**src/rtl/regs_wb_arbiter_if.sv**
```systemverilog
// Writeback request/grant bundle between the writeback sources and the
// register-file write port arbiter.
interface regs_wb_arbiter_if #(
    parameter int WIDTH      = 32,
    parameter int ADDR_WIDTH = 5,
    parameter int NR_REQ     = 2
);
    localparam int GID_W = $clog2(NR_REQ);

    logic                         hold;
    logic [NR_REQ-1:0]            req_valid;
    logic [NR_REQ*ADDR_WIDTH-1:0] req_addr;
    logic [NR_REQ*WIDTH-1:0]      req_data;
    logic [NR_REQ-1:0]            req_ready;
    logic                         wen;
    logic [ADDR_WIDTH-1:0]        addrw;
    logic [WIDTH-1:0]             dinw;
    logic [GID_W-1:0]             grant_id;

    // Requester side plus the write-port hold control.
    modport master (
        output hold, req_valid, req_addr, req_data,
        input  req_ready, wen, addrw, dinw, grant_id
    );

    // Arbiter side.
    modport slave (
        input  hold, req_valid, req_addr, req_data,
        output req_ready, wen, addrw, dinw, grant_id
    );
endinterface

```
**src/rtl/regs_wb_arbiter.sv**
```systemverilog
// Round-robin arbiter sharing the single register-file write port among
// NR_REQ writeback requesters; the accepted write is registered for one cycle.
module regs_wb_arbiter #(
    parameter int WIDTH      = 32,
    parameter int ADDR_WIDTH = 5,
    parameter int NR_REQ     = 2
) (
    input  logic               clk,
    input  logic               rst,
    regs_wb_arbiter_if.slave   wb
);
    localparam int               GID_W    = $clog2(NR_REQ);
    localparam logic [GID_W:0]   NR_REQ_W = (GID_W+1)'(NR_REQ);
    localparam logic [GID_W-1:0] LAST_ID  = GID_W'(NR_REQ - 1);

    logic [GID_W-1:0]      rr_ptr_q, rr_ptr_d;
    logic [GID_W-1:0]      grant_id_q, grant_id_d;
    logic                  wen_q, wen_d;
    logic [ADDR_WIDTH-1:0] addrw_q, addrw_d;
    logic [WIDTH-1:0]      dinw_q, dinw_d;

    logic                  found;
    logic [GID_W-1:0]      win;
    logic [GID_W:0]        idx;
    logic [NR_REQ-1:0]     ready;
    logic                  xfer;
    logic [ADDR_WIDTH-1:0] win_addr;
    logic [WIDTH-1:0]      win_data;

    // Scan requesters starting at rr_ptr, wrapping modulo NR_REQ; first valid wins.
    always_comb begin
        found = 1'b0;
        win   = '0;
        idx   = '0;
        for (int k = 0; k < NR_REQ; k++) begin
            idx = {1'b0, rr_ptr_q} + (GID_W+1)'(k);
            if (idx >= NR_REQ_W) idx = idx - NR_REQ_W;
            if (!found && wb.req_valid[idx[GID_W-1:0]]) begin
                found = 1'b1;
                win   = idx[GID_W-1:0];
            end
        end
    end

    // One-hot accept for the winner; suppressed by hold and while in reset.
    always_comb begin
        ready = '0;
        if (rst && !wb.hold && found) ready[win] = 1'b1;
    end

    assign xfer     = |ready;
    assign win_addr = wb.req_addr[ADDR_WIDTH*win +: ADDR_WIDTH];
    assign win_data = wb.req_data[WIDTH*win +: WIDTH];

    // Next-state: capture the accepted write; x0 writes are consumed without wen.
    always_comb begin
        wen_d      = 1'b0;
        addrw_d    = addrw_q;
        dinw_d     = dinw_q;
        grant_id_d = grant_id_q;
        rr_ptr_d   = rr_ptr_q;
        if (xfer) begin
            wen_d      = (win_addr != '0);
            addrw_d    = win_addr;
            dinw_d     = win_data;
            grant_id_d = win;
            rr_ptr_d   = (win == LAST_ID) ? '0 : win + 1'b1;
        end
    end

    // Output register and round-robin pointer; async reset drops any pending write.
    always_ff @(posedge clk or negedge rst) begin
        if (!rst) begin
            wen_q      <= 1'b0;
            addrw_q    <= '0;
            dinw_q     <= '0;
            grant_id_q <= '0;
            rr_ptr_q   <= '0;
        end else begin
            wen_q      <= wen_d;
            addrw_q    <= addrw_d;
            dinw_q     <= dinw_d;
            grant_id_q <= grant_id_d;
            rr_ptr_q   <= rr_ptr_d;
        end
    end

    assign wb.req_ready = ready;
    assign wb.wen       = wen_q;
    assign wb.addrw     = addrw_q;
    assign wb.dinw      = dinw_q;
    assign wb.grant_id  = grant_id_q;
endmodule

```
**src/flat_wrapper.sv**
```systemverilog
// flat-port wrapper written by rule: the top's interface ports become plain ports
module regs_wb_arbiter_flat 
#(
    parameter int WIDTH      = 32,
    parameter int ADDR_WIDTH = 5,
    parameter int NR_REQ     = 2
)
  (clk, rst, wb_hold, wb_req_valid, wb_req_addr, wb_req_data, wb_req_ready, wb_wen, wb_addrw, wb_dinw, wb_grant_id);
  regs_wb_arbiter_if #(.WIDTH(WIDTH), .ADDR_WIDTH(ADDR_WIDTH), .NR_REQ(NR_REQ)) wb_i ();
  input  logic clk;
  input  logic rst;
  input wire logic [$bits(wb_i.hold)-1:0] wb_hold;
  input wire logic [$bits(wb_i.req_valid)-1:0] wb_req_valid;
  input wire logic [$bits(wb_i.req_addr)-1:0] wb_req_addr;
  input wire logic [$bits(wb_i.req_data)-1:0] wb_req_data;
  output wire logic [$bits(wb_i.req_ready)-1:0] wb_req_ready;
  output wire logic [$bits(wb_i.wen)-1:0] wb_wen;
  output wire logic [$bits(wb_i.addrw)-1:0] wb_addrw;
  output wire logic [$bits(wb_i.dinw)-1:0] wb_dinw;
  output wire logic [$bits(wb_i.grant_id)-1:0] wb_grant_id;
  assign wb_i.hold = wb_hold;
  assign wb_i.req_valid = wb_req_valid;
  assign wb_i.req_addr = wb_req_addr;
  assign wb_i.req_data = wb_req_data;
  assign wb_req_ready = wb_i.req_ready;
  assign wb_wen = wb_i.wen;
  assign wb_addrw = wb_i.addrw;
  assign wb_dinw = wb_i.dinw;
  assign wb_grant_id = wb_i.grant_id;
  regs_wb_arbiter #(.WIDTH(WIDTH), .ADDR_WIDTH(ADDR_WIDTH), .NR_REQ(NR_REQ)) u_core (.clk(clk), .rst(rst), .wb(wb_i));
endmodule
```
**config.mk**
```make
export PLATFORM = asap7
export DESIGN_NAME = regs_wb_arbiter_flat
export DESIGN_NICKNAME = d
export VERILOG_FILES = /design/src/rtl/regs_wb_arbiter_if.sv /design/src/rtl/regs_wb_arbiter.sv /design/src/flat_wrapper.sv
export SDC_FILE = /design/constraint.sdc
export NUM_CORES = 1
export LEC_CHECK = 0
export BUFFER_PORTS_ARGS = -buffer_cell BUFx4_ASAP7_75t_R
export CAP_MARGIN = 20
export CORE_MARGIN = 1
export CORE_UTILIZATION = 41
export CORNER = BC
export DETAILED_ROUTE_END_ITERATION = 8
export MAX_ROUTING_LAYER = M5
export PLACE_DENSITY = 0.77
export SYNTH_ARGS = -nofsm -noshare
export SYNTH_HDL_FRONTEND = slang
export SYNTH_SLANG_ARGS = --single-unit
```
**constraint.sdc**
```tcl
# times in ps, capacitances in fF
create_clock -name clk -period 140 [get_ports clk]
set_input_delay 0 -clock clk [delete_from_list [all_inputs] [get_ports clk]]
set_output_delay 0 -clock clk [all_outputs]
set_load 2 [all_outputs]
```
**asap7_excerpts/config.mk**
```make
# Excerpt of asap7/config.mk
# The design's config.mk overrides what is set with ?=.
export DONT_USE_CELLS          = *x1p*_ASAP7* *xp*_ASAP7*
export DONT_USE_CELLS          += SDF* ICG*
export PLACE_DENSITY ?= 0.60
export MIN_ROUTING_LAYER       ?= M2
export MIN_CLK_ROUTING_LAYER   ?= M4
export MAX_ROUTING_LAYER       ?= M7
```
**asap7_excerpts/tech.lef**
```lef
# Excerpt of asap7/lef/asap7_tech_1x_201209.lef
LAYER M2
  TYPE ROUTING ;
  DIRECTION HORIZONTAL ;
  WIDTH 0.018 ;
  PITCH 0.045 0.036 ;
END M2
LAYER M3
  TYPE ROUTING ;
  DIRECTION VERTICAL ;
  PITCH 0.036 ;
  WIDTH 0.018 ;
END M3
LAYER M4
  TYPE ROUTING ;
  DIRECTION HORIZONTAL ;
  PITCH 0.048 ;
  WIDTH 0.024 ;
END M4
LAYER M5
  TYPE ROUTING ;
  DIRECTION VERTICAL ;
  PITCH 0.048 ;
  WIDTH 0.024 ;
END M5
LAYER M6
  TYPE ROUTING ;
  DIRECTION HORIZONTAL ;
  PITCH 0.064 ;
  WIDTH 0.032 ;
END M6
LAYER M7
  TYPE ROUTING ;
  DIRECTION VERTICAL ;
  PITCH 0.064 ;
  WIDTH 0.032 ;
  TYPE ROUTING ;
  DIRECTION VERTICAL ;
END M7
# Excerpt of asap7/lef/asap7sc7p5t_28_R_1x_220121a.lef
SITE asap7sc7p5t
  CLASS CORE ;
  SIZE 0.054 BY 0.270 ;
END asap7sc7p5t
```
**asap7_excerpts/setRC.tcl**
```tcl
# Excerpt of asap7/setRC.tcl
# kohm/um and fF/um, for estimates until the routed wires are extracted.
set_layer_rc -layer M2 -resistance 4.62311E-02 -capacitance 1.84542E-01
set_layer_rc -layer M3 -resistance 3.63251E-02 -capacitance 1.53955E-01
set_layer_rc -layer M4 -resistance 2.03083E-02 -capacitance 1.89434E-01
set_layer_rc -layer M5 -resistance 1.93005E-02 -capacitance 1.71593E-01
set_layer_rc -layer M6 -resistance 1.18619E-02 -capacitance 1.76146E-01
set_layer_rc -layer M7 -resistance 1.25311E-02 -capacitance 1.47030E-01
set_wire_rc -signal -resistance 3.23151E-02 -capacitance 1.73323E-01
set_wire_rc -clock -resistance 5.13971E-02 -capacitance 1.44549E-01
```
**asap7_excerpts/cells.lib**
```liberty
/* An excerpt, not the whole library; the values are those that the flow read. It holds, for a
   selection of cell families, the type with the most total area after synthesis of the first run.
   It also covers part of the worst setup path after layout of the first run. Some of that path's
   arcs have their delay table, with only the index points near the path's slews and loads. Where
   several tables fit an arc's edges, the slowest sets its delay; tables that set no delay on this
   path are left out. The other tables are samples, cut to their first index points. Units and
   nominal conditions, the same in each file, are given once. Everything else is left out. */
/* asap7/lib/NLDM/asap7sc7p5t_AO_RVT_FF_nldm_211120.lib.gz */
library (asap7sc7p5t_AO_RVT_FF_nldm_211120) {
  delay_model : table_lookup;
  capacitive_load_unit (1,ff);
  leakage_power_unit : "1pW";
  time_unit : "1ps";
  voltage_unit : "1V";
  input_threshold_pct_fall : 50;
  input_threshold_pct_rise : 50;
  nom_temperature : 0;
  nom_voltage : 0.77;
  output_threshold_pct_fall : 50;
  output_threshold_pct_rise : 50;
  slew_lower_threshold_pct_fall : 10;
  slew_lower_threshold_pct_rise : 10;
  slew_upper_threshold_pct_fall : 90;
  slew_upper_threshold_pct_rise : 90;
  operating_conditions (PVT_0P77V_0C) {
    process : 1;
    temperature : 0;
    voltage : 0.77;
  }
  lu_table_template (delay_template_7x7_x1) {
    variable_1 : input_net_transition;
    variable_2 : total_output_net_capacitance;
  }
  cell (AO222x2_ASAP7_75t_R) {
    area : 0.17496;
    leakage_power () {
      value : 140.366;
    }
    pin (Y) {
      direction : output;
      function : "(A1 * A2) + (B1 * B2) + (C1 * C2)";
      max_capacitance : 92.16;
      timing () {
        related_pin : "A2";
        timing_sense : positive_unate;
        timing_type : combinational;
        when : "(A1 * B1 * !B2 * C1 * !C2)";
        cell_fall (delay_template_7x7_x1) {
          index_1 ("10, 20");
          index_2 ("1.44, 2.88");
          values ( \
            "32.3345, 35.4821", \
            "34.1767, 37.3149" \
          );
        }
      }
    }
    pin (A1) {
      direction : input;
      capacitance : 0.612009;
    }
    pin (A2) {
      direction : input;
      capacitance : 0.577875;
    }
    pin (B1) {
      direction : input;
      capacitance : 0.608173;
    }
    pin (B2) {
      direction : input;
      capacitance : 0.561761;
    }
    pin (C1) {
      direction : input;
      capacitance : 0.652363;
    }
    pin (C2) {
      direction : input;
      capacitance : 0.609353;
    }
  }
}
/* asap7/lib/NLDM/asap7sc7p5t_INVBUF_RVT_FF_nldm_220122.lib.gz */
library (asap7sc7p5t_INVBUF_RVT_FF_nldm_211120) {
  lu_table_template (delay_template_7x7_x1) {
    variable_1 : input_net_transition;
    variable_2 : total_output_net_capacitance;
  }
  cell (BUFx3_ASAP7_75t_R) {
    area : 0.08748;
    pin (Y) {
      direction : output;
      function : "A";
      max_capacitance : 92.16;
      timing () {
        related_pin : "A";
        timing_sense : positive_unate;
        timing_type : combinational;
        cell_fall (delay_template_7x7_x1) {
          index_1 ("5, 10, 20, 40");
          index_2 ("1.44, 2.88, 5.76");
          values ( \
            "12.1753, 13.7857, 16.5021", \
            "13.7892, 15.4008, 18.1104", \
            "16.8735, 18.4813, 21.196", \
            "21.4569, 23.1935, 26.0286" \
          );
        }
      }
    }
    pin (A) {
      direction : input;
      capacitance : 0.693513;
    }
  }
  cell (BUFx6f_ASAP7_75t_R) {
    area : 0.1458;
    leakage_power () {
      value : 260.93;
    }
    pin (Y) {
      direction : output;
      function : "A";
      max_capacitance : 184.32;
      timing () {
        related_pin : "A";
        timing_sense : positive_unate;
        timing_type : combinational;
        cell_fall (delay_template_7x7_x1) {
          index_1 ("5, 10");
          index_2 ("5.76, 11.52, 23.04");
          values ( \
            "13.293, 16.0337, 20.8956", \
            "14.9841, 17.745, 22.5971" \
          );
        }
      }
    }
    pin (A) {
      direction : input;
      capacitance : 1.33316;
    }
  }
  cell (INVx1_ASAP7_75t_R) {
    area : 0.04374;
    leakage_power () {
      value : 32.6162;
    }
    pin (Y) {
      direction : output;
      function : "!A";
      max_capacitance : 46.08;
    }
    pin (A) {
      direction : input;
      capacitance : 0.683716;
    }
  }
}
/* asap7/lib/NLDM/asap7sc7p5t_OA_RVT_FF_nldm_211120.lib.gz */
library (asap7sc7p5t_OA_RVT_FF_nldm_211120) {
  lu_table_template (delay_template_7x7_x1) {
    variable_1 : input_net_transition;
    variable_2 : total_output_net_capacitance;
  }
  cell (OA21x2_ASAP7_75t_R) {
    area : 0.10206;
    leakage_power () {
      value : 118.393;
    }
    pin (Y) {
      direction : output;
      function : "(A1 * B) + (A2 * B)";
      max_capacitance : 92.16;
      timing () {
        related_pin : "A1";
        timing_sense : positive_unate;
        timing_type : combinational;
        cell_fall (delay_template_7x7_x1) {
          index_1 ("5, 10, 20");
          index_2 ("1.44, 2.88");
          values ( \
            "16.9888, 19.4744", \
            "18.0556, 20.5361", \
            "20.2547, 22.7275" \
          );
        }
      }
    }
    pin (A1) {
      direction : input;
      capacitance : 0.618357;
    }
    pin (A2) {
      direction : input;
      capacitance : 0.64849;
    }
    pin (B) {
      direction : input;
      capacitance : 0.636321;
    }
  }
}
/* asap7/lib/NLDM/asap7sc7p5t_SEQ_RVT_FF_nldm_220123.lib */
library (asap7sc7p5t_SEQ_RVT_FF_nldm_220123) {
  lu_table_template (delay_template_7x7) {
    variable_1 : input_net_transition;
    variable_2 : total_output_net_capacitance;
  }
  power_lut_template (passive_power_template_7x1) {
    variable_1 : input_transition_time;
  }
  cell (DFFASRHQNx1_ASAP7_75t_R) {
    area : 0.37908;
    leakage_power () {
      value : 190.671;
    }
    pin (QN) {
      direction : output;
      function : "IQN";
      max_capacitance : 46.08;
      timing () {
        related_pin : "CLK";
        timing_sense : non_unate;
        timing_type : rising_edge;
        cell_fall (delay_template_7x7) {
          index_1 ("20, 40");
          index_2 ("0.72, 1.44");
          values ( \
            "40.8568, 44.7739", \
            "45.0069, 48.9207" \
          );
        }
      }
    }
    pin (CLK) {
      direction : input;
      capacitance : 0.503152;
      internal_power () {
        when : "(!D * !RESETN * !SETN * !QN)";
        rise_power (passive_power_template_7x1) {
          index_1 ("5, 10, 20");
          values ( \
            "0.3345, 0.32966, 0.324972" \
          );
        }
      }
    }
    pin (D) {
      direction : input;
      capacitance : 0.623429;
    }
    pin (RESETN) {
      direction : input;
      capacitance : 0.802909;
    }
    pin (SETN) {
      direction : input;
      capacitance : 1.16446;
    }
    ff (IQN,IQNN) {
      clear : "!SETN";
      clocked_on : "CLK";
      next_state : "!D";
      preset : "!RESETN";
    }
  }
}
```
==> Cells and area after synthesis of the first run, for the excerpt's cell types <==
{ "synth_cell_usage": {"columns": ["cell_type", "count", "area_um2"], "rows": [
  ["DFFASRHQNx1", 40, 15.163],
  ["AO222x2", 32, 5.599],
  ["INVx1", 42, 1.837],
  ["OA21x2", 6, 0.612],
  ["BUFx6f", 4, 0.583],
  ["BUFx3", 1, 0.087],
  ["types not in the excerpt (13)", 36, 3.441],
  ["all cells", 161, 27.323]
]} }

==> Slew, load and delay along the final worst setup path of the first run <==
With extracted wires. A load is pins plus wire; the timer also models wire resistance, so a delay can differ from the table's value at that load.
{ "layout_path_start": {"path_type": "reg2reg", "launch_clk_at_ps": 37.7} }
{ "layout_path_arcs": {"columns": ["cell_type", "arc", "edges", "input_wire_delay_ps", "in_slew_ps", "fanout", "load_fF", "arc_delay_ps"], "rows": [
  ["DFFASRHQNx1", "CLK to QN", "rise to fall", 0.0, 24.5, 2, 1.44, 45.7],
  ["BUFx3", "A to Y", "fall to fall", 0.1, 19.0, 2, 1.44, 16.5],
  ["OA21x2", "A1 to Y", "fall to fall", 0.1, 6.2, 2, 2.40, 18.8],
  ["BUFx3", "A to Y", "fall to fall", 0.2, 10.7, 2, 2.78, 15.4],
  ["BUFx6f", "A to Y", "fall to fall", 0.2, 8.1, 12, 9.38, 15.4],
  ["AO222x2", "A2 to Y", "fall to fall", 1.6, 13.4, 1, 1.21, 32.4]
]} }
{ "layout_capture": {"arrival_ps": 184.3, "t_required_ps": 175.8, "path_slack_ps": -8.5} }

==> results of run 1 <==
-- layout by cell type (no fill, tap or decap), drive strengths merged --
| cell type | n |
|---|---|
| AOI21 | 1 |
| INV | 42 |
| OR3 | 1 |
| OA21 | 6 |
| NAND2 | 6 |
| AO21 | 8 |
| TIEHI | 40 |
| BUF | 283 |
| AND3 | 6 |
| DFFASRHQN | 40 |
| OAI21 | 1 |
| NOR2 | 3 |
| AO222 | 32 |
| OR5 | 2 |
-- worst max-delay path, delay by kind of cell, from the launching register on --
family	cells	cell delay, ps
flops	1	46
buf+inv	3	47
compound gates	2	51
-- sequential cells by signal, summed over array words and instances, names as in the netlist --
register            cells
u_core.wb.grant_id      1
u_core.wb.addrw         5
u_core.rr_ptr_q         1
u_core.wb.dinw         32
u_core.wb.wen           1
-- final cells by class --
type	instances	area, um2	area share
repair buffers	276	24.5	0.449
clock buffers	7	0.671	0.0123
tie cells	40	1.75	0.0320
multi-input cells	66	8.97	0.164
well taps	58	1.69	0.0310
flip-flops and latches	40	15.2	0.278
inverters	42	1.84	0.0336
-- cell families after synthesis --
family	Yosys count	synth area share
buffers and inverters	54	0.117
AOI/OAI and AO/OA	48	0.262
DFF	40	0.555
and+or+nand+nor	18	0.0640
other	1	0.00160
-- stage by stage --
stage / hold slack, ps / power [mW]
after floorplan: -16.9 / 0.737
after global routing: 0.267 / 1.37
after CTS: -18.2 / 1.29
after detailed placement: 22.4 / 0.991
after global placement: 22.2 / 0.987
final: 1.33 / 1.33
-- path summary, 6_finish.rpt --
kind,startpoint,end,slack [ps],depth (start not counted)
worst max-delay path,u_core.rr_ptr_q,u_core.wb.dinw[16],-8,5
worst min-delay path,wb_req_addr[7],u_core.wb.addrw[2],1,4
worst max register to register,u_core.rr_ptr_q,u_core.wb.dinw[16],-8,5
worst min register to register,u_core.wb.grant_id,u_core.wb.grant_id,49,2
max in group asynchronous,rst,u_core.wb.dinw[22],91,6
min in group asynchronous,rst,u_core.wb.dinw[27],9,5
-- layer usage --
layer,GRT usage,part of all wire
M2,0.209,0.29
M3,0.220,0.52
M4,0.0342,0.11
M5,0.0575,0.073
M6,-,0
M7,-,0
-- power by group through the flow --
| stage | combinational, mW | sequential (mW) | clock [mW] |
|---|---|---|---|
| floorplan | 0.247 | 0.489 | 0 |
| finish | 0.610 | 0.482 | 0.242 |
| CTS | 0.572 | 0.480 | 0.241 |
| global route | 0.629 | 0.485 | 0.253 |
| detailed placement | 0.500 | 0.491 | 0 |
| global placement | 0.497 | 0.490 | 0 |
-- timing repair --
item	4_1_cts	5_1_grt
endpoints found under the setup margin	2	39
pin swaps	8	1
setup buffers	5	1
hold buffers	102	37
gates resized for setup	10	2
endpoints found under the hold margin	78	19
==> impl.org, run 1 <==
** STA
- Highest achievable clock rate :: 6.74 GHz
- Post-layout worst setup margin :: -8.46 ps
- The count of endpoints failing hold in the final timing report is 0.
- Final-layout setup total negative slack :: -233 ps
- Final cycle utilization of the critical path :: 1.06
- Worst Clk Skew :: 2.21 ps
- Finish-stage setup viols :: 39
- Pins over their slew limit :: 0
- Setup repair after global routing could not meet its margin everywhere.
- At the pin with the least slew margin, the transition time is 59.4 ps.
- Worst-case headroom to the max-slew limit :: 0.815
- Final worst path period need :: 148 ps

** Finish
- Final-layout fill cell count :: 255
- For this run, the post-layout net count is 550.
- For this run, the share of the core covered by cells in the final layout is 0.861.
- Diodes inserted :: 0
- Fin cells :: 529
- Design area :: 54.6 um2
- Area grow syn2layout :: 99.8%
- Share of layout cells above drive strength 1 :: 0.690

** Yosys
- Synthesis inferred 40 register bits.
- Cell count after synthesis :: 161
- Most used standard cells in the synthesized netlist :: 42 x INVx1_ASAP7_75t_R, 40 x DFFASRHQNx1_ASAP7_75t_R, 32 x AO222x2_ASAP7_75t_R
- Combined area of all synthesized cells :: 27.3 um2
- Cells taking the most area after synthesis :: DFFASRHQNx1_ASAP7_75t_R 55%, AO222x2_ASAP7_75t_R 20%, INVx1_ASAP7_75t_R 6.7%, AO21x1_ASAP7_75t_R 2.2%, OA21x2_ASAP7_75t_R 2.2%
- Largest area contributor in the synthesized netlist :: DFFASRHQNx1_ASAP7_75t_R
- Of the post-synthesis cell area, the dominant cell type holds 0.555.
- Dividing the synthesized area by the synthesized cell count gives 0.170 um2.
- Count of yosys warnings during synthesis :: 1
- In the synthesized netlist the dominant register cell turns out to be DFFASRHQNx1_ASAP7_75t_R.
- Sequential element share of the synthesized area :: 0.555
- Yosys instantiated no cell more often than INVx1_ASAP7_75t_R.
- Async set-reset flop share out of synthesis :: 1.00
- Number of different library cells in the post-synthesis netlist :: 19

** CTS
- # H-tree levels :: 2
- Total clock buffers created by CTS :: 5
- Master cell of the clock root buffer :: BUFx2_ASAP7_75t_R
- Longest Clk Path Bufs :: 2
- TritonCTS built the clock tree.
- Post-CTS clock slew at the launch and capture registers of the worst setup and hold paths :: 25 ps
- Clock sink count :: 40
- The clock reaches the later pin of the worst-skew pair after 38 ps.

** Floorplan
- Floorplan row count :: 29
- Die X :: 10.2 um
- Area of the die :: 103 um2
- Die height :: 10.2 um
- Starting Density :: 0.431
- The region available for standard cell placement spans 63.4 um2.
- I/O pin count :: 120

** GRT
- The first global-routing pass estimated 1.34 mm of wire.
- For this run, the total global-route usage over all layers was measured as 0.138.
- Entering global routing, the biggest net connects 29 pins.
- For this run the aggregate overflow at the end of global routing stands at 0.
- Vias in the first global route :: 2875

** Power and ir drop
- IR analysis of the VDD net gives a maximum drop of 6480 uV.
- Sequential power share :: 0.361
- Switch share :: 0.300
- Power spread over the standard cell area amounts to 24400 mW/mm2.
- Logic pwr share :: 0.458
- Internal power comes to 0.933 mW.
- Static leakage :: 28.4 nW
- The share of total power dissipated in the clock network is 0.181.
- Summed over all nets, the switching power comes to 0.401 mW.

** Setup path
- Along the worst path, the maximum fanout reaches 12.
- Highest cell delay on the worst timing path :: 46 ps
- The setup path with the least slack is of type reg -> reg.
- Cell chain of the critical path :: BUFx3, OA21x2, BUFx3, BUFx6f, AO222x2
- Data on the critical path arrives at its endpoint at 184 ps.
- Type of element capturing the critical path :: flop
- Kind of launch point of the worst setup path :: flop
- STA puts the critical path data required time at 176 ps.
- Library cell appearing most often on the critical path :: BUFx3_ASAP7_75t_R
- On the critical path, the stage with the largest delay is an instance of DFFASRHQNx1_ASAP7_75t_R.

** Hold path
- The tightest min-delay check is of the in -> reg type.

** Place
- Worst Setup Slack post-DPL :: 1.97 ps
- I/O Buffers :: 119
- Once placement completed, the tool counted placed cells totaling 377.
- Half-perimeter wire length of the detailed placement result :: 577 um
- Total cell area at the placement stage :: 42.8 um2
- Routability-driven placement congestion ratio :: 0.553

** Detailed routing
- For this run, design rule violations remaining after detail routing come to 0.
- Detailed router's first-iteration violation count :: 63
- Post-DR wirelength/cell :: 1.92 um
- M3 Wirelength :: 527 um
- Across all layers, the routed design uses 3151 vias.
- Via/cell ratio :: 5.96
- The detail route stage leaves a number of antenna-violating nets equal to 0.
- M2 WL :: 298 um
- Pre-antenna DRT Iters :: 4
- Routed wire length on M4 :: 114 um
- After detailed routing, the total wire length is 1.02 mm.

** Run
- The tool flagged a number of max-cap violations equal to 0.

** Outcome
- Violated checks :: setup timing
- The run finished, with violations left.
Note: power is estimated with default switching activity, not from simulation.
==> run 2, diff against run 1 <==
--- a/config.mk
+++ b/config.mk
@@ -13,6 +13,7 @@
 export DETAILED_ROUTE_END_ITERATION = 8
 export MAX_ROUTING_LAYER = M5
 export PLACE_DENSITY = 0.77
+export RECOVER_POWER = 25
 export SYNTH_ARGS = -nofsm -noshare
 export SYNTH_HDL_FRONTEND = slang
 export SYNTH_SLANG_ARGS = --single-unit
==> impl.org, run 2 (synthesis results as in run 1) <==
** Setup path
- The slowest stage of the critical path belongs to the cell DFFASRHQNx1_ASAP7_75t_R.
- Setup Crit Path Kind :: reg -> reg
- Kind of launch point of the worst setup path :: flop
- Highest cell delay on the worst timing path :: 46 ps
- The startpoint identified for the worst register-to-register timing path is u_core.rr_ptr_q.
- Library cell appearing most often on the critical path :: BUFx3_ASAP7_75t_R
- Data arrival, critical path :: 184 ps
- CP required :: 176 ps
- Along the worst path, the maximum fanout reaches 12.
- Type of element capturing the critical path :: flop
- Cell chain of the critical path :: BUFx3, OA21x2, BUFx3, BUFx6f, AO222x2
- Launching instance or port of the critical path :: u_core.rr_ptr_q

** Power and ir drop
- Of the total power, combinational logic draws 0.457.
- Cell-internal power :: 0.933 mW
- For this design the total switching power over the nets is 0.401 mW.
- In this run the power density over the cells is 24400 mW/mm2.
- The worst-case IR drop observed on VDD is 6780 uV.
- The share of total power dissipated in the clock network is 0.181.
- Of the total power, the share spent switching nets is 0.301.
- Of the total power, registers draw 0.361.
- In this run the static leakage power is 28.3 nW.

** Place
- Routability-driven placement congestion ratio :: 0.553
- Detailed placement ended at an HPWL of 577 um.
- Input and output buffers added on the ports amount to 119.
- # placed instances :: 377
- Worst Setup Slack post-DPL :: 1.97 ps

** Detailed routing
- Via total after detailed routing :: 3152
- In the detailed route, the total length drawn on M3 is 527 um.
- Wire segments on M4 add up to 114 um in the final route.
- Count of antenna-violating nets left after detailed routing :: 0
- Post-DR wirelength/cell :: 1.92 um
- In this run, the number of DRC markers left after iteration 0 of detailed routing was 63.
- Aggregate routed wire length :: 1.02 mm
- Residual DRC :: 0
- M2 WL :: 298 um
- Via/cell ratio :: 5.96
- Pre-antenna DRT Iters :: 4

** STA
- The count of endpoints failing hold in the final timing report is 0.
- For the final database, setup skew stands at 2.21 ps.
- Pins over their slew limit :: 0
- Worst-case headroom to the max-slew limit :: 0.737
- Finish-stage setup viols :: 39
- Highest achievable clock rate :: 6.74 GHz
- Final cycle utilization of the critical path :: 1.06
- Unrepaired setup endpoints after global routing :: yes
- The routed design could run at a clock period as short as 148 ps.
- For the pin with the worst max-slew slack, the measured transition is 84.2 ps.
- Post-layout worst setup margin :: -8.44 ps

** Finish
- Final-layout fill cell count :: 256
- For this run, the post-layout net count is 550.
- Flip-flop count of the largest register after layout :: 32
- The library cell used most frequently in the layout, excluding fill and tap cells, is BUFx2_ASAP7_75t_R.
- In the final layout, the share of cells above drive strength 1 is 0.690.
- The repair_antennas step left the layout with diodes totalling 0.
- Area grow syn2layout :: 99.7%
- Fin cells :: 529
- The top cell types in the final layout, fill and taps aside, are 147 x BUFx2_ASAP7_75t_R, 117 x BUFx4_ASAP7_75t_R, 42 x INVx1_ASAP7_75t_R, 40 x DFFASRHQNx1_ASAP7_75t_R, 40 x TIEHIx1_ASAP7_75t_R.

** Floorplan
- Die X :: 10.2 um
- The total area inside the core boundary comes to 63.4 um2.
- Area of the die :: 103 um2
- Die height :: 10.2 um
- For this configuration, the core starts out at a cell density of 0.431.
- I/O pin count :: 120
- Floorplan row count :: 29

** CTS
- In this run, CTS created clock tree buffers numbering 5.
- Clock-pin slew was measured on the worst setup and hold paths at 25 ps.
- TritonCTS clock tree :: built
- Counting along the longest clock path gives a buffer depth of 2.
- The tree is rooted in a BUFx2_ASAP7_75t_R.
- Clock sink count :: 40
- # H-tree levels :: 2
- The later pin in the worst-skew pair is clocked with a latency of 38 ps.

** Hold path
- Worst hold path class :: in -> reg
- The worst hold path begins at wb_req_addr[7].

** Outcome
- The checks that failed: setup timing.
- The run finished, with violations left.

** GRT
- Entering global routing, the biggest net connects 29 pins.
- Total overflow reported by the global router :: 0
- In the global route stage, overall resource usage came out at 0.138.
- The via count of the first global-routing pass is 2875.
- Global-route wire length before repair :: 1.34 mm

** Run
- Max-Cap Viols :: 0
run 2: cell count changes in the layout (fill, tap and decap cells not counted):
cell | before | now
BUFx2_ASAP7_75t_R | 145 | 147
BUFx3_ASAP7_75t_R | 9 | 7
run 2: power by group through the flow:
stage	clock [mW]	combinational, mW	sequential (mW)
6_report	0.242	0.610	0.482
5_1_grt	0.253	0.628	0.485
4_1_cts	0.241	0.572	0.480
3_5_place_dp	0	0.500	0.491
3_3_place_gp	0	0.497	0.490
2_1_floorplan	0	0.247	0.489
run 2: final timing paths:
check,endpoint,slack (ps),cells after the start
min,u_core.wb.addrw[2],1,4
max,u_core.wb.dinw[16],-8,5
min reg2reg,u_core.wb.grant_id,49,2
max in group asynchronous,u_core.wb.dinw[22],84,6
max reg2reg,u_core.wb.dinw[16],-8,5
min in group asynchronous,u_core.wb.dinw[27],14,5
run 2: critical path: cells and delay by family, from the launching register on:
| kind | cells | cell delay [ps] |
|---|---|---|
| AO/OA/AOI/OAI | 2 | 51 |
| buffers and inverters | 3 | 47 |
| flip-flops | 1 | 46 |
run 2: layout make-up:
| cell class | count | area [um2] | area share |
|---|---|---|---|
| timing repair buffer | 276 | 24.5 | 0.449 |
| sequential | 40 | 15.2 | 0.278 |
| multi-input combinational | 66 | 8.97 | 0.164 |
| inverter | 42 | 1.84 | 0.0337 |
| tie | 40 | 1.75 | 0.0321 |
| tap | 58 | 1.69 | 0.0310 |
| clock buffer | 7 | 0.671 | 0.0123 |
run 2: timing repair:
| action | in CTS | in global routing |
|---|---|---|
| pin swaps | 8 | 1 |
| endpoints found under the hold margin | 78 | 19 |
| hold buffers | 102 | 37 |
| setup buffers | 5 | 1 |
| setup endpoints to repair | 2 | 39 |
| resized for setup | 10 | 2 |
run 2: routing by layer:
layer  vias up  part of all wire  global-route usage
M1        1163                 -                   -
M2        1636              0.29               0.209
M3         276              0.52               0.220
M4          77              0.11              0.0342
M5           0             0.073              0.0575
M6           0                 0                   -
M7           -                 0                   -
run 2: through the flow:
| step | cell area [um2] | utilization | power, mW | hold slack, ps | TNS [ps] |
|---|---|---|---|---|---|
| finish | 54.6 | 0.860 | 1.33 | 1.33 | -233 |
| global route | 54.6 | 0.860 | 1.37 | 0.267 | -285 |
| CTS | 51.7 | 0.815 | 1.29 | -18.2 | -174 |
| detailed placement | 42.8 | 0.675 | 0.991 | 22.4 | 0 |
| global placement | 42.8 | 0.675 | 0.987 | 22.2 | 0 |
| floorplan | 29.0 | - | 0.737 | -16.9 | -294 |
==> run 3, diff against run 2 <==
--- a/config.mk
+++ b/config.mk
@@ -7,12 +7,14 @@
 export LEC_CHECK = 0
 export BUFFER_PORTS_ARGS = -buffer_cell BUFx4_ASAP7_75t_R
 export CAP_MARGIN = 20
+export CELL_PAD_IN_SITES_DETAIL_PLACEMENT = 1
+export CELL_PAD_IN_SITES_GLOBAL_PLACEMENT = 1
 export CORE_MARGIN = 1
-export CORE_UTILIZATION = 41
+export CORE_UTILIZATION = 38
 export CORNER = BC
 export DETAILED_ROUTE_END_ITERATION = 8
 export MAX_ROUTING_LAYER = M5
-export PLACE_DENSITY = 0.77
+export PLACE_DENSITY_LB_ADDON = 0.1
 export RECOVER_POWER = 25
 export SYNTH_ARGS = -nofsm -noshare
 export SYNTH_HDL_FRONTEND = slang
==> constraint.sdc (replaced) <==
# times in ps, capacitances in fF
create_clock -name clk -period 190 [get_ports clk]
set_input_delay 0 -clock clk [delete_from_list [all_inputs] [get_ports clk]]
set_output_delay 0 -clock clk [all_outputs]
set_load 2 [all_outputs]
==> impl.org, run 3 <==
** CTS
- The tree built by TritonCTS fans out to 40 sinks.
- In this run the number of H-tree levels came out at 2.
- Gates resized during post-CTS repair numbered 0.
- In this run the deepest clock path goes through 2 buffers.
- In this run the clock root is driven by a BUFx2_ASAP7_75t_R.
- The number of clock buffers added by TritonCTS is 5.

** Yosys
- Register bit total from synthesis :: 40
- Largest area contributor in the synthesized netlist :: DFFASRHQNx1_ASAP7_75t_R
- Each instance of the synthesized netlist takes up on average 0.170 um2.
- Summing every instance area after synthesis gives 27.3 um2.
- Number of different library cells in the post-synthesis netlist :: 19
- Yosys top cell area share :: 0.555
- Most frequent cell after synthesis :: INVx1_ASAP7_75t_R
- Count of yosys warnings during synthesis :: 1
- Among all flip-flop cells after synthesis, the most frequent one is DFFASRHQNx1_ASAP7_75t_R.
- Most used standard cells in the synthesized netlist :: 42 x INVx1_ASAP7_75t_R, 40 x DFFASRHQNx1_ASAP7_75t_R, 32 x AO222x2_ASAP7_75t_R
- Async set-reset flop share out of synthesis :: 1.00
- Sequential element share of the synthesized area :: 0.555
- Cells taking the most area after synthesis :: DFFASRHQNx1_ASAP7_75t_R 55%, AO222x2_ASAP7_75t_R 20%, INVx1_ASAP7_75t_R 6.7%, AO21x1_ASAP7_75t_R 2.2%, OA21x2_ASAP7_75t_R 2.2%
- After technology mapping, the gate count stands at 161.

** Place
- Buffers placed on the I/O ports in this run total 119.
- Routability-driven placement congestion ratio :: 0.536
- Summed over all nets, the half-perimeter wirelength after detailed placement is 597 um.

** Outcome
- Error message :: [ERROR DPL-0033] detailed placement checks failed during check placement.
- Run status :: did not finish
- Halt point of the flow :: 5_1_grt

** STA
- Endpoint pin with the least setup slack after global-route repair :: u_core.wb.dinw[30]$_DFFE_PN0P_/D
- Kind of endpoint with the least setup slack :: sequential cell input

** Floorplan
- Row generation in the floorplan step produced 31 rows.
- Measured along the y axis, the die boundary spans 10.5 um.
- Starting Density :: 0.388
- 120 I/O pins were placed.
- The die is 10.5 um wide.

** GRT
- Entering global routing, the biggest net connects 46 pins.
## run 3: repair_timing
action                                  in CTS
hold buffers                               102
endpoints found under the hold margin       61
pin swaps                                    1
cloned                                       1
setup buffers                                1
endpoints found under the setup margin       1
## run 3: metrics by stage
stage / cells / area [um2] / hold slack, ps / worst slack (ps) / util
detailed placement: 371 / 41.8 / 9.84 / 9.98 / 0.593
CTS: 482 / 50.1 / -18.8 / 2.72 / 0.711
floorplan: 200 / 29.0 / -16.9 / 38.7 / -
global placement: 371 / 41.8 / 9.91 / 10.6 / 0.593
## run 3: cells by family after synthesis
logic type             after synthesis  share of synthesized area
other                                1                    0.00160
AOI/OAI and AO/OA                   48                      0.262
DFF                                 40                      0.555
buffers and inverters               54                      0.117
and+or+nand+nor                     18                     0.0640
==> run 4, diff against run 3 <==
--- a/config.mk
+++ b/config.mk
@@ -7,14 +7,11 @@
 export LEC_CHECK = 0
 export BUFFER_PORTS_ARGS = -buffer_cell BUFx4_ASAP7_75t_R
 export CAP_MARGIN = 20
-export CELL_PAD_IN_SITES_DETAIL_PLACEMENT = 1
-export CELL_PAD_IN_SITES_GLOBAL_PLACEMENT = 1
 export CORE_MARGIN = 1
-export CORE_UTILIZATION = 38
+export CORE_UTILIZATION = 28
 export CORNER = BC
 export DETAILED_ROUTE_END_ITERATION = 8
-export MAX_ROUTING_LAYER = M5
-export PLACE_DENSITY_LB_ADDON = 0.1
+export PLACE_DENSITY_LB_ADDON = 0.15
 export RECOVER_POWER = 25
 export SYNTH_ARGS = -nofsm -noshare
 export SYNTH_HDL_FRONTEND = slang
==> impl.org, run 4 (synthesis results as in run 1) <==
** Outcome
- The flow ran to the end, and the final reports show no timing, DRC or antenna violations.

** Detailed routing
- In the routed design, unresolved DRC markers number 0.
- The pre-antenna-repair detailed-routing pass consisted of 4 iterations.
- Post-DR wirelength/cell :: 1.73 um
- The detailed router finished its first iteration with 121 violations.
- After detailed routing, the number of vias per cell comes to 5.72.
- Aggregate routed wire length :: 921 um
- Count of antenna-violating nets left after detailed routing :: 0
- Across all layers, the routed design uses 3045 vias.

** Setup path
- The worst register-to-register path begins at u_core.rr_ptr_q.
- Highest cell delay on the worst timing path :: 46 ps
- Counting cells, the worst reg-to-reg path comes to 3.
- The worst register-to-register path has a setup slack of 13 ps.
- Walking the worst path, the cells encountered are AO21x2, NOR2x2, BUFx4.
- Setup Crit Path Kind :: reg -> out
- In this run the worst path has a maximum fanout of 18.
- The slowest stage of the critical path belongs to the cell DFFASRHQNx1_ASAP7_75t_R.
- The endpoint identified for the worst register-to-register timing path is u_core.wb.dinw[16].
- Data on the critical path is required at its endpoint by 190 ps.
- The worst setup path is launched from a flop.
- Data arrival, critical path :: 178 ps
- Type of element capturing the critical path :: primary output

** CTS
- TritonCTS clock tree :: built
- At the later pin of the worst-skew pair, clock insertion delay measures 38 ps.
- Post-cts resize count :: 0
- # H-tree levels :: 2
- Total clock buffers created by CTS :: 5
- Master cell of the clock root buffer :: BUFx2_ASAP7_75t_R
- The clock passes through at most 2 buffers.
- Clock sink count :: 40
- Post-CTS clock slew at the launch and capture registers of the worst setup and hold paths :: 25 ps

** Floorplan
- The floorplan step set the die height to 11.9 um.
- Area of the die :: 141 um2
- For this design the top-level I/O count stands at 120.
- In this run the core area contains 36 standard-cell rows.
- For this configuration, the core starts out at a cell density of 0.286.
- Die X :: 11.9 um
- Area of the core region :: 95.5 um2

** Finish
- The finished layout holds 532 standard cells, fillers aside.
- Measured on the finished design, the core utilization comes to 0.558.
- The top cell types in the final layout, fill and taps aside, are 148 x BUFx2_ASAP7_75t_R, 119 x BUFx4_ASAP7_75t_R, 42 x INVx1_ASAP7_75t_R, 40 x DFFASRHQNx1_ASAP7_75t_R, 40 x TIEHIx1_ASAP7_75t_R.
- Leaving out fill and tap cells, the most frequent cell in the layout is BUFx2_ASAP7_75t_R.
- Of the cells placed in the final design, the portion with a size suffix greater than 1 is 0.678.
- Nets :: 539
- From synthesis to final layout, the design area changed by 95.0%.
- Summing all non-filler instances in the final layout gives an area of 53.3 um2.
- Flip-flop count of the largest register after layout :: 32
- Final-layout fill cell count :: 526
- The number of antenna diodes in the final layout is 0.

** STA
- In the final timing run, aggregate negative setup slack is 0 ps.
- Setup violations remaining at the end of the flow were counted as 0.
- Dividing the final minimum period by the clock period gives 0.935.
- Worst Max-Slew Pin Slew :: 97.8 ps
- The number of max-slew violations in the final report is 0.
- Worst Clk Skew :: 2.13 ps
- Unrepaired setup endpoints after global routing :: no
- Based on the critical path, the design can be clocked at up to 5.63 GHz.
- Once routing completed, OpenROAD measured the worst setup slack at 12.3 ps.
- Final worst path period need :: 178 ps
- The count of endpoints failing hold in the final timing report came to 0.
- Worst-case headroom to the max-slew limit :: 0.694
- Final hold analysis gives a worst-case slack of 3.43 ps.

** Run
- Max-Cap Viols :: 0

** Power and ir drop
- In this run the static leakage power is 26.2 nW.
- Across the VDD grid, the largest voltage drop is 5650 uV.
- Pwr/cell area :: 18400 mW/mm2
- Overall Power :: 0.982 mW

** Place
- Buffers placed on the I/O ports in this run total 119.
- Prior to clock tree synthesis, the placed netlist has a worst setup slack of 22.2 ps.
- Total cell area at the placement stage :: 42.3 um2
- At the end of routability-driven placement, the weighted congestion stood at 0.533.
- The number of placed instances, taps included, is 383.
- Half-perimeter wire length of the detailed placement result :: 567 um

** GRT
- GRT Total Usage :: 0.0769
- Total overflow reported by the global router :: 0
- Vias in the first global route :: 2839
- The first global-routing pass estimated 1.36 mm of wire.
- Entering global routing, the biggest net connects 46 pins.

** Hold path
- Destination of the worst hold path :: u_core.wb.addrw[4]
- Counting instances, the worst hold path has a depth of 4.
- In this run the worst hold path is classified as in -> reg.
- In this run the most critical hold path is launched from wb_req_addr[9].
run 4: power breakdown:
group	internal (mW)	switching (mW)
Clock	0.0779	0.102
Sequential	0.333	0.0215
Combinational	0.282	0.166
run 4: how the worst max path moves through the flow:
| stage | end | cells after the start | startpoint | slack [ps] |
|---|---|---|---|---|
| floorplan | u_core.wb.dinw[10] | 4 | u_core.rr_ptr_q | 39 |
| global placement | u_core.wb.dinw[6] | 3 | u_core.rr_ptr_q | 22 |
| detailed placement | u_core.wb.dinw[7] | 3 | u_core.rr_ptr_q | 22 |
| CTS | wb_req_ready[1] | 3 | u_core.rr_ptr_q | 10 |
| global route | wb_req_ready[1] | 3 | u_core.rr_ptr_q | 3 |
| finish | wb_req_ready[1] | 3 | u_core.rr_ptr_q | 12 |
run 4: layer usage:
metal | GRT usage | wire [um] | up-vias
M1 | - | - | 1144
M2 | 0.169 | 331 | 1628
M3 | 0.151 | 435 | 207
M4 | 0.0323 | 93 | 66
M5 | 0.0259 | 60 | 0
M6 | 0 | 0 | 0
M7 | 0 | 0 | -
run 4: critical path: cells and delay by family (launching register included):
family	cells	cell delay, ps
buf+inv	1	30
compound gates	1	32
flops	1	46
simple gates	1	29
run 4: what timing repair did:
action	CTS	global route
hold endpoints to repair	78	29
setup endpoints to repair	2	0
setup buffers	0	0
hold buffers	101	39
run 4: area by class of cell:
type / instances / area (um2) / share of cell area
Tap cell: 72 / 2.10 / 0.0394
Timing Repair Buffer: 263 / 22.7 / 0.425
Clock buffer: 7 / 0.671 / 0.0126
Multi-Input combinational cell: 68 / 9.10 / 0.171
Sequential cell: 40 / 15.2 / 0.285
Inverter: 42 / 1.84 / 0.0345
Tie cell: 40 / 1.75 / 0.0328
